File: config.mk
export PLATFORM = ihp-sg13g2
export DESIGN_NAME = btn_cmd_arbiter
export DESIGN_NICKNAME = d
export VERILOG_FILES = /design/src/rtl/btn_cmd_arbiter.sv
export SDC_FILE = /design/constraint.sdc
export NUM_CORES = 1
export LEC_CHECK = 0
export BUFFER_PORTS_ARGS = -buffer_cell sg13g2_buf_2
export CELL_PAD_IN_SITES_DETAIL_PLACEMENT = 2
export CELL_PAD_IN_SITES_GLOBAL_PLACEMENT = 2
export CORE_MARGIN = 20
export CORE_UTILIZATION = 38
export CTS_CLUSTER_DIAMETER = 120
export DETAILED_ROUTE_END_ITERATION = 8
export PLACE_DENSITY = 0.74
export SYNTH_ARGS = -nofsm -noshare
export SYNTH_HDL_FRONTEND = slang
export SYNTH_SLANG_ARGS = --single-unit
File: constraint.sdc
create_clock -name clk -period 1 [get_ports clk]
set_input_delay 0.25 -clock clk [delete_from_list [all_inputs] [get_ports clk]]
set_output_delay 0.25 -clock clk [all_outputs]
set_load 0.05 [all_outputs]
File: src/rtl/btn_cmd_arbiter.sv
// Push-button front end. It synchronises and debounces four buttons, detects press
// edges, arbitrates by fixed priority, and holds one pending command for the CPU port.
module btn_cmd_arbiter #(
   parameter int unsigned DEBOUNCE_CYCLES = 16,
   parameter int unsigned CNT_W           = 20
) (
   input  logic        clk,
   input  logic        reset,
   input  logic [3:0]  btn_raw,
   input  logic        rd_strobe,
   input  logic        clr_overrun,
   output logic        cmd_valid,
   output logic [2:0]  cmd_code,
   output logic        overrun,
   output logic [15:0] port_word
);

   localparam int unsigned N_BTN = 4;
   localparam logic [CNT_W-1:0] CNT_LAST = CNT_W'(DEBOUNCE_CYCLES - 1);

   localparam logic [2:0] CODE_NONE = 3'd0;
   localparam logic [2:0] CODE_ADD  = 3'd1;
   localparam logic [2:0] CODE_SUB  = 3'd2;
   localparam logic [2:0] CODE_MUL  = 3'd3;
   localparam logic [2:0] CODE_EQ   = 3'd4;

   // Bit order follows btn_raw: [3]=add, [2]=sub, [1]=mul, [0]=equals
   logic [N_BTN-1:0] sync1, sync2, stable, stable_d;
   logic [CNT_W-1:0] cnt [N_BTN];

   logic [N_BTN-1:0] press;
   logic             press_any;
   logic             press_multi;
   logic [2:0]       win_code;

   always_ff @(posedge clk or negedge reset) begin
      if (!reset) begin
         sync1    <= '0;
         sync2    <= '0;
         stable_d <= '0;
      end else begin
         sync1    <= btn_raw;
         sync2    <= sync1;
         stable_d <= stable;
      end
   end

   // A level change is accepted after DEBOUNCE_CYCLES consecutive differing samples
   always_ff @(posedge clk or negedge reset) begin
      if (!reset) begin
         stable <= '0;
         for (int i = 0; i < N_BTN; i++) cnt[i] <= '0;
      end else begin
         for (int i = 0; i < N_BTN; i++) begin
            if (sync2[i] == stable[i]) begin
               cnt[i] <= '0;
            end else if (cnt[i] == CNT_LAST) begin
               stable[i] <= sync2[i];
               cnt[i]    <= '0;
            end else begin
               cnt[i] <= cnt[i] + CNT_W'(1);
            end
         end
      end
   end

   // Equals wins over add, add over sub, and sub over mul
   always_comb begin
      press       = stable & ~stable_d;
      press_any   = |press;
      press_multi = |(press & (press - 4'(1)));
      win_code    = CODE_NONE;
      if (press[0])      win_code = CODE_EQ;
      else if (press[3]) win_code = CODE_ADD;
      else if (press[2]) win_code = CODE_SUB;
      else if (press[1]) win_code = CODE_MUL;
   end

   always_ff @(posedge clk or negedge reset) begin
      if (!reset) begin
         cmd_valid <= 1'b0;
         cmd_code  <= CODE_NONE;
      end else if (press_any && (!cmd_valid || rd_strobe)) begin
         cmd_valid <= 1'b1;
         cmd_code  <= win_code;
      end else if (rd_strobe && !press_any) begin
         cmd_valid <= 1'b0;
         cmd_code  <= CODE_NONE;
      end
   end

   // A dropped press takes priority over a same-cycle clear
   always_ff @(posedge clk or negedge reset) begin
      if (!reset) begin
         overrun <= 1'b0;
      end else if (press_multi || (press_any && cmd_valid && !rd_strobe)) begin
         overrun <= 1'b1;
      end else if (clr_overrun) begin
         overrun <= 1'b0;
      end
   end

   assign port_word = {cmd_valid, overrun, 11'b0, cmd_code};

endmodule
# [After elaboration in Yosys (flattened, before gate mapping)]
# Cells that the tools add are included.
# Widths: inputs -> output; s select.
[word_totals] regBits=101 latchBits=0 ram_bits=0 romBits=0 in_bits=8 output_inout_bits=21 elab_cells=69 mem_count=0
[op_classes] add_sub_neg=5 n_mul=0 div=0 magnitude_cmp=0 eq_ne=8 shifts=0 muxes=18 n_bitwise=7 reduce_logical=17
[ops] operator="$mux 20" n=8
[ops] operator="$add 20x1->20 const B" n=4
[ops] operator="$eq 20x4->1 const B" n=4
[ops] operator="$mux 3" n=3
[ops] operator="$and 4x4->4" n=2
[ops] operator="$reduce_and 2->1" n=4
[ops] operator="$reduce_or 4->1" n=2
[ops] operator="$mux 2" n=3
[ops] operator="$eq 1x1->1" n=4
[ops] operator="$logic_and 1x1->1" n=4
[ops] operator="$mux 1" n=4
[ops] operator="$not 1->1" n=4
[ops] operator="$not 4->4" n=1
[ops] operator="$reduce_bool 2->1" n=2
[ops] operator="$sub 4x1->4 const B" n=1
[ops] operator="$logic_not 1->1" n=3
[ops] operator="$logic_or 1x1->1" n=2

# [Logic depth before layout (Yosys ltp)]
# Gate-level depths: netlist (run 1).
[depth] ltp_word=7 ltp_mapped=7 ltp_nobuf=4

# [Worst setup path after synthesis (run 1)]
# No wires, ideal clock.
[synth_path] path_kind="reg2reg" from="reg cnt[20] in the netlist's numbering" to="reg cnt[37] in the netlist's numbering" setup_time_ps=126 arrival_ps=936 required_ps=874 setup_slack_ps=-62 path_stages_with_launch=8 n_path_buf=3 synth_period_minus_slack_ps=1062 path_cell_list="dfrbpq_1 > buf_8 > and4_1 > buf_8 > nand4_1 > buf_4 > or3_1 > a21oi_1"
[synth_via] elab_chain_cells=3 word_cells_on_any_way=4 classes_between="1 x add/sub; 1 x eq/ne; 2 x mux"
[synth_rtl] item="start, declared" line_no="29" rtl="logic [CNT_W-1:0] cnt [N_BTN];"
[synth_rtl] item="start signal, assigned by index" line_no="61" rtl="cnt[i] <= cnt[i] + CNT_W'(1);"
[synth_rtl] item="$add 20x1->20 or $eq 20x4->1 (tied branches)" line_no="61, 57"
[synth_rtl] item="$mux 20 *" line_no="57" rtl="end else if (cnt[i] == CNT_LAST) begin"
[synth_rtl] item="$mux 20 *" line_no="55" rtl="if (sync2[i] == stable[i]) begin"
# Mark *: on every way between the ends. The rest lies on a longest branch, timed or not.
# A chain may end at the register's enable or synchronous reset.

# [Worst setup path in the final report (run 1)]
[layout_path] from="reg cnt[63] in the netlist's numbering" to="reg cnt[77] in the netlist's numbering"
# The elaborated chain is that of the path after synthesis.

==> flow_metrics.py, run 1 <==
metrics = {
    "run_status": {
        "status": "finished with violations",
        "failed_checks": "fanout limit, setup timing",
    },
    "sta": {
        "fin_tns_setup_ps": -1800,
        "final_max_slew_viol_count": 0,
        "setup_slack_ps": -121,
        "hold_viol": 0,
        "setup-violations-final": 35,
        "finalClockSkew_ps": 3.76,
        "slew_headroom_pct": 86.1,
        "fin_crit_ps": 1120,
        "drv_fanout": 1,
        "worstMarginPinSlew_ps": 348,
        "rsz0062_at_grt": "true",
        "fin_hold_ws_ps": 39.8,
        "min_period_over_period_pct": 112,
        "fmax_ghz": 0.892,
    },
    "floorplanning": {
        "rows": 40,
        "start_util_pct": 39.1,
        "fp.coreArea_sq_um": 23400,
        "die_h_um": 195,
        "io_pins": 29,
        "taps": 0,
        "die_x_um": 195,
        "dieArea_sq_um": 38100,
    },
    "logic_synthesis": {
        "post-synth-top-count-cell": "dfrbpq_1",
        "synth_seq_area_share_pct": 54.0,
        "synth_area_sq_um": 9160,
        "syn_area_per_cell_sq_um": 17.7,
        "yosys.area.top_type": "dfrbpq_1",
        "yosysUniqueCellTypes": 33,
        "ys_warn_count": 1,
        "synth_top_area_share_pct": 54.0,
        "synth_flop_cell": "dfrbpq_1",
        "synth_common_cells": "dfrbpq_1, nor2_1, buf_1, nand4_1, o21ai_1",
        "synthesis.instances": 517,
        "ys_top_cells_by_area": "dfrbpq_1, xnor2_1, nor2_1",
        "ys_ff_latch": 101,
    },
    "drt": {
        "avgRoutedWirePerCell_um": 28.8,
        "wl_metal2_um": 12300,
        "drt_pass1_iterations": 4,
        "vias": 4332,
        "routed_via_density": 6.13,
        "drtIter0Drc": 169,
        "drc": 0,
        "metal4_length_um": 435,
        "ant_nets": 0,
        "route.metal3.wl_um": 7600,
        "routed_wl_um": 20300,
    },
    "cells_and_area": {
        "fin_cells": 707,
        "drive_above_1_share_pct": 24.6,
        "nNetsFinal": 706,
        "area_delta_synth_final_pct": 30.0,
        "fillers": 1405,
        "n_antenna_cell": 0,
    },
    "power_and_ir_drop": {
        "p_per_area_nw_per_um2": 799,
        "p_clk_share_pct": 38.4,
        "power_w": 0.00951,
        "ir_drop_v": 0.0141,
        "p_sw_share_pct": 15.2,
        "p_leak_nw": 795,
        "p_comb_share_pct": 3.3,
        "seqPwrFrac_pct": 58.3,
        "internal-power_w": 0.00807,
        "p_switching_w": 0.00145,
    },
    "critical_path": {
        "worstSetupEndpointType": "register",
        "rr_endpoint": "cnt[77]",
        "path_max_fanout": 5,
        "worstPathRequired_ps": 1170,
        "reg2reg_from": "cnt[63]",
        "worst-setup-path-type": "reg -> reg",
        "start_kind": "register",
        "r2r_cells": 6,
        "cp.arrival_ps": 1290,
        "rrSetupSlack_ps": -120,
    },
    "global_routing": {
        "first_global_vias": 4623,
        "gr-total-overflow": 0,
        "grt.total_usage_pct": 6.84,
        "grt_pass1_wl_um": 30900,
        "antenna_found_initial": 0,
        "grt_max_degree": 17,
    },
    "cts": {
        "cts_tree": "built",
        "h-tree-depth": 4,
        "cts_root_buffer": "buf_8",
        "clk_pin_slew_ps": 30,
        "numCtsBuffers": 17,
        "clockBufferDepth": 2,
        "cts_hold_buf": 0,
        "insertion_delay_ps": 300,
        "cts_sinks": 101,
    },
    "placed_design": {
        "place.gp.congestion": 0.512,
        "dp.cells": 637,
        "port_buffers": 17,
        "dp_hpwl_um": 13600,
    },
    "min_path": {
        "min_from": "btn_raw[3]",
        "min_to": "sync1[3]",
        "hold_class": "in -> reg",
        "hold_path_depth": 1,
    },
    "job": {
        "drv_cap": 0,
    },
}
-- metal layers --
metal   global-route usage, %  vias up  part of all wire (%)
Metal1                      -     2234                     -
Metal2                   19.0     2044                    60
Metal3                   9.47       54                    37
Metal4                      0        0                   2.1
Metal5                      0        -                     0
-- cells in the final DEF (no fill, tap or decap), types with 3 or more instances in the layout --
cell      instances
nand3b_1          5
inv_1            31
buf_2            48
dfrbpq_1         70
a21oi_1          20
a21oi_2           8
nand2_1          22
buf_4            12
nor4_1            5
a21o_1            3
nor2_2            5
and4_1            8
and2_1            5
o21ai_1          31
buf_1           127
nand3_1          22
buf_16           17
nor4_2           18
mux2_1            5
tielo            11
xnor2_1          29
and4_2            6
xor2_1           23
nor2b_1           6
dfrbpq_2         31
nand4_1          31
buf_8            19
nor3_2            8
nor2_1           50
or3_1            18
-- state kept, by name (all words and copies together), names as in the netlist --
register and flops:
sync1 4, sync2 4, overrun 1, stable 4
cmd_valid 1, cnt 80, cmd_code 3, stable_d 4
-- worst max-delay path: stages (launching register included) --
cell	delay, ps
dfrbpq_1	190
and4_2	270
nand4_1	150
buf_2	140
buf_2	80
o21ai_1	90
a21oi_1	80
-- timing repair --
action | 4_1_cts | 5_1_grt
setup buffers | 19 | 25
endpoints found under the setup margin | 49 | 68
pin swaps | 36 | 65
resized for setup | 36 | 81
gates cloned | 0 | 0
-- cells by family (layout without fill, tap and decap cells) --
| group | count (synthesis) | count (layout) | share of synthesized area (%) |
|---|---|---|---|
| AND/OR/NAND/NOR | 220 | 220 | 23.5 |
| AO/OA/AOI/OAI | 64 | 64 | 6.53 |
| other | 1 | 11 | 0.0792 |
| XOR/XNOR | 52 | 52 | 8.24 |
| flip-flops | 101 | 101 | 54.0 |
| multiplexers | 5 | 5 | 0.990 |
| buffers and inverters | 74 | 254 | 6.69 |
-- power groups by stage --
stage               sequential (W)  combinational [W]  clock [W]
global route               0.00555           0.000340    0.00387
detailed placement         0.00559           0.000297          0
CTS                        0.00554           0.000306    0.00371
floorplan                  0.00559           0.000126          0
finish                     0.00555           0.000312    0.00366
global placement           0.00558           0.000282          0
-- per-stage QoR --
step | util (%) | worst slack (ps) | area [sq um]
after floorplan | - | -32.6 | 9260
after global placement | 43.5 | -46.9 | 10200
after detailed placement | 43.6 | -83.8 | 10200
after CTS | 48.4 | -42.0 | 11300
after global routing | 50.8 | -185 | 11900
final | 50.8 | -121 | 11900
-- how the worst max path moves through the flow --
stage | from | slack (ps) | depth (start not counted) | endpoint
detailed placement | cnt[4] | -80 | 5 | cnt[11]
CTS | cnt[20] | -40 | 5 | cnt[39]
floorplan | cnt[20] | -30 | 7 | cnt[38]
finish | cnt[63] | -120 | 6 | cnt[77]
global route | cnt[22] | -180 | 6 | cnt[28]
global placement | cnt[26] | -50 | 5 | stable[2]
-- area by class of cell --
| class | instances | area, sq um | share of cell area, % |
|---|---|---|---|
| tie | 11 | 79.8 | 0.670 |
| clock buffer | 17 | 749 | 6.29 |
| sequential | 101 | 5000 | 42.0 |
| multi-input combinational | 341 | 3910 | 32.8 |
| inverter | 20 | 109 | 0.914 |
| clock inverter | 11 | 59.9 | 0.503 |
| timing repair buffer | 206 | 2000 | 16.8 |
(Power assumes the default switching activity.)
==> run 2: changes to the inputs <==
==> config.mk (replaced) <==
export PLATFORM = ihp-sg13g2
export DESIGN_NAME = btn_cmd_arbiter
export DESIGN_NICKNAME = d
export VERILOG_FILES = /design/src/rtl/btn_cmd_arbiter.sv
export SDC_FILE = /design/constraint.sdc
export NUM_CORES = 1
export LEC_CHECK = 0
export CELL_PAD_IN_SITES_DETAIL_PLACEMENT = 1
export CELL_PAD_IN_SITES_GLOBAL_PLACEMENT = 1
export CORE_ASPECT_RATIO = 0.8
export CORE_MARGIN = 20
export CORE_UTILIZATION = 46
export CTS_CLUSTER_DIAMETER = 120
export DETAILED_ROUTE_END_ITERATION = 8
export DONT_BUFFER_PORTS = 1
export PLACE_DENSITY = 0.74
export SYNTH_ARGS = -nofsm -noshare
export SYNTH_HDL_FRONTEND = slang
export SYNTH_SLANG_ARGS = --single-unit
==> flow_metrics.py, run 2 (synthesis gave the netlist of run 1 again) <==
metrics = {
    "sta": {
        "fin_crit_ps": 1080,
        "setup_slack_ps": -83.9,
        "fmax_ghz": 0.923,
        "fin_hold_ws_ps": 57.3,
        "hold_viol": 0,
        "fin_tns_setup_ps": -1190,
        "min_period_over_period_pct": 108,
        "worstMarginPinSlew_ps": 232,
        "final_max_slew_viol_count": 0,
        "setup-violations-final": 38,
        "drv_fanout": 1,
        "slew_headroom_pct": 90.8,
        "rsz0062_at_grt": "true",
        "finalClockSkew_ps": 6.21,
    },
    "critical_path": {
        "path_max_fanout": 5,
        "slowest_delay_ps": 270,
        "crit_slowest_cell": "and4_2",
        "start_kind": "register",
        "worst-setup-path-type": "reg -> reg",
        "worstSetupEndpointType": "register",
        "worstPathRequired_ps": 1180,
        "cp.arrival_ps": 1260,
        "worstPathCellList": "and4_2 > buf_8 > nand3_1 > buf_2 > xor2_1 > nor2_1",
    },
    "drt": {
        "avgRoutedWirePerCell_um": 26.6,
        "vias": 4142,
        "drtIter0Drc": 194,
        "drc": 0,
        "routed_wl_um": 17600,
        "routed_via_density": 6.25,
        "ant_nets": 0,
        "drt_pass1_iterations": 4,
    },
    "power_and_ir_drop": {
        "ir_drop_v": 0.0124,
        "power_w": 0.00936,
        "p_per_area_nw_per_um2": 823,
        "p_leak_nw": 488,
    },
    "cells_and_area": {
        "top_register": "cnt",
        "area_delta_synth_final_pct": 24.2,
        "nNetsFinal": 662,
        "layout_common_cells": "buf_1, dfrbpq_1, nor2_1",
        "layout_commonest_cell": "buf_1",
        "n_antenna_cell": 0,
        "largest_reg_flops": 80,
        "drive_above_1_share_pct": 19.9,
    },
    "floorplanning": {
        "io_pins": 29,
        "start_util_pct": 48.1,
        "dieArea_sq_um": 32900,
        "rows": 32,
        "die_x_um": 198,
        "taps": 0,
        "die_h_um": 166,
        "fp.coreArea_sq_um": 19000,
    },
    "placed_design": {
        "port_buffers": 0,
        "place.gp.congestion": 0.477,
        "dp_hpwl_um": 11200,
    },
    "global_routing": {
        "grt_pass1_wl_um": 27300,
        "gr-total-overflow": 0,
        "grt.total_usage_pct": 6.93,
        "antenna_found_initial": 0,
        "grt_max_degree": 102,
        "first_global_vias": 4348,
    },
    "cts": {
        "clockBufferDepth": 2,
        "cts_tree": "built",
        "h-tree-depth": 4,
        "cts_root_buffer": "buf_8",
        "cts_sinks": 101,
        "insertion_delay_ps": 300,
        "clk_pin_slew_ps": 30,
        "numCtsBuffers": 17,
    },
    "run_status": {
        "status": "finished with violations",
        "failed_checks": "fanout limit, setup timing",
    },
    "min_path": {
        "hold_class": "in -> async",
    },
    "job": {
        "drv_cap": 0,
    },
}
[run 2: cell types whose count changed in the layout (fill, tap and decap cells not counted), moves of 4 or more]
cell,previous run,this run
buf_1,127,109
buf_2,48,29
buf_8,19,10
dfrbpq_1,70,76
dfrbpq_2,31,25
dlygate4sd3_1,0,4
[run 2: what timing repair did]
| action | in CTS | in global routing |
|---|---|---|
| pin swaps | 36 | 42 |
| endpoints found under the hold margin | 4 | 0 |
| resized for setup | 33 | 70 |
| endpoints found under the setup margin | 46 | 63 |
| hold buffers | 4 | 0 |
| setup buffers | 12 | 30 |
[run 2: worst max-delay path, delay by kind of cell, from the launching register on]
family	cells	cell delay (ps)
flip-flops	1	180
buffers and inverters	2	230
XOR/XNOR	1	110
AND/OR/NAND/NOR	3	450
[run 2: cell type report]
type	instances	area, sq um
inverters	20	109
clock buffers	17	749
clock inverters	11	59.9
flip-flops and latches	101	4990
repair buffers	162	1520
fillers	1184	7670
multi-input cells	341	3860
tie cells	11	79.8
[run 2: worst paths after layout]
path | from | endpoint | cells after the start | slack (ps)
worst max-delay path | cnt[63] | cnt[69] | 6 | -80
worst min-delay path | reset | cnt[51] | 0 | 60
worst max register to register | cnt[63] | cnt[69] | 6 | -80
worst min register to register | sync1[0] | sync2[0] | 0 | 200
max in group asynchronous | reset | cnt[27] | 0 | 860
min in group clk | rd_strobe | cmd_code[1] | 3 | 90
[run 2: per-stage QoR]
step                      setup WS (ps)  area (sq um)  util, %  std cells
after global routing               -142         11400     59.7        663
after floorplan                   -32.6          9260        -        527
final                             -83.9         11400     59.7        663
after CTS                         -58.0         10800     56.6        635
after global placement            -42.2          9660     50.7        591
after detailed placement           -111          9660     50.7        591
[run 2: power breakdown]
part	switching [W]	internal, W
Sequential	0.0000182	0.00552
Clock	0.00121	0.00243
Combinational	0.000124	0.0000569
Total	0.00135	0.00801
[run 2: layer usage]
metal,up-vias,wire length [um],global-route usage [%]
Metal5,-,0,0
Metal4,0,437,0
Metal3,81,6910,9.98
Metal2,1931,10300,18.7
Metal1,2130,-,-
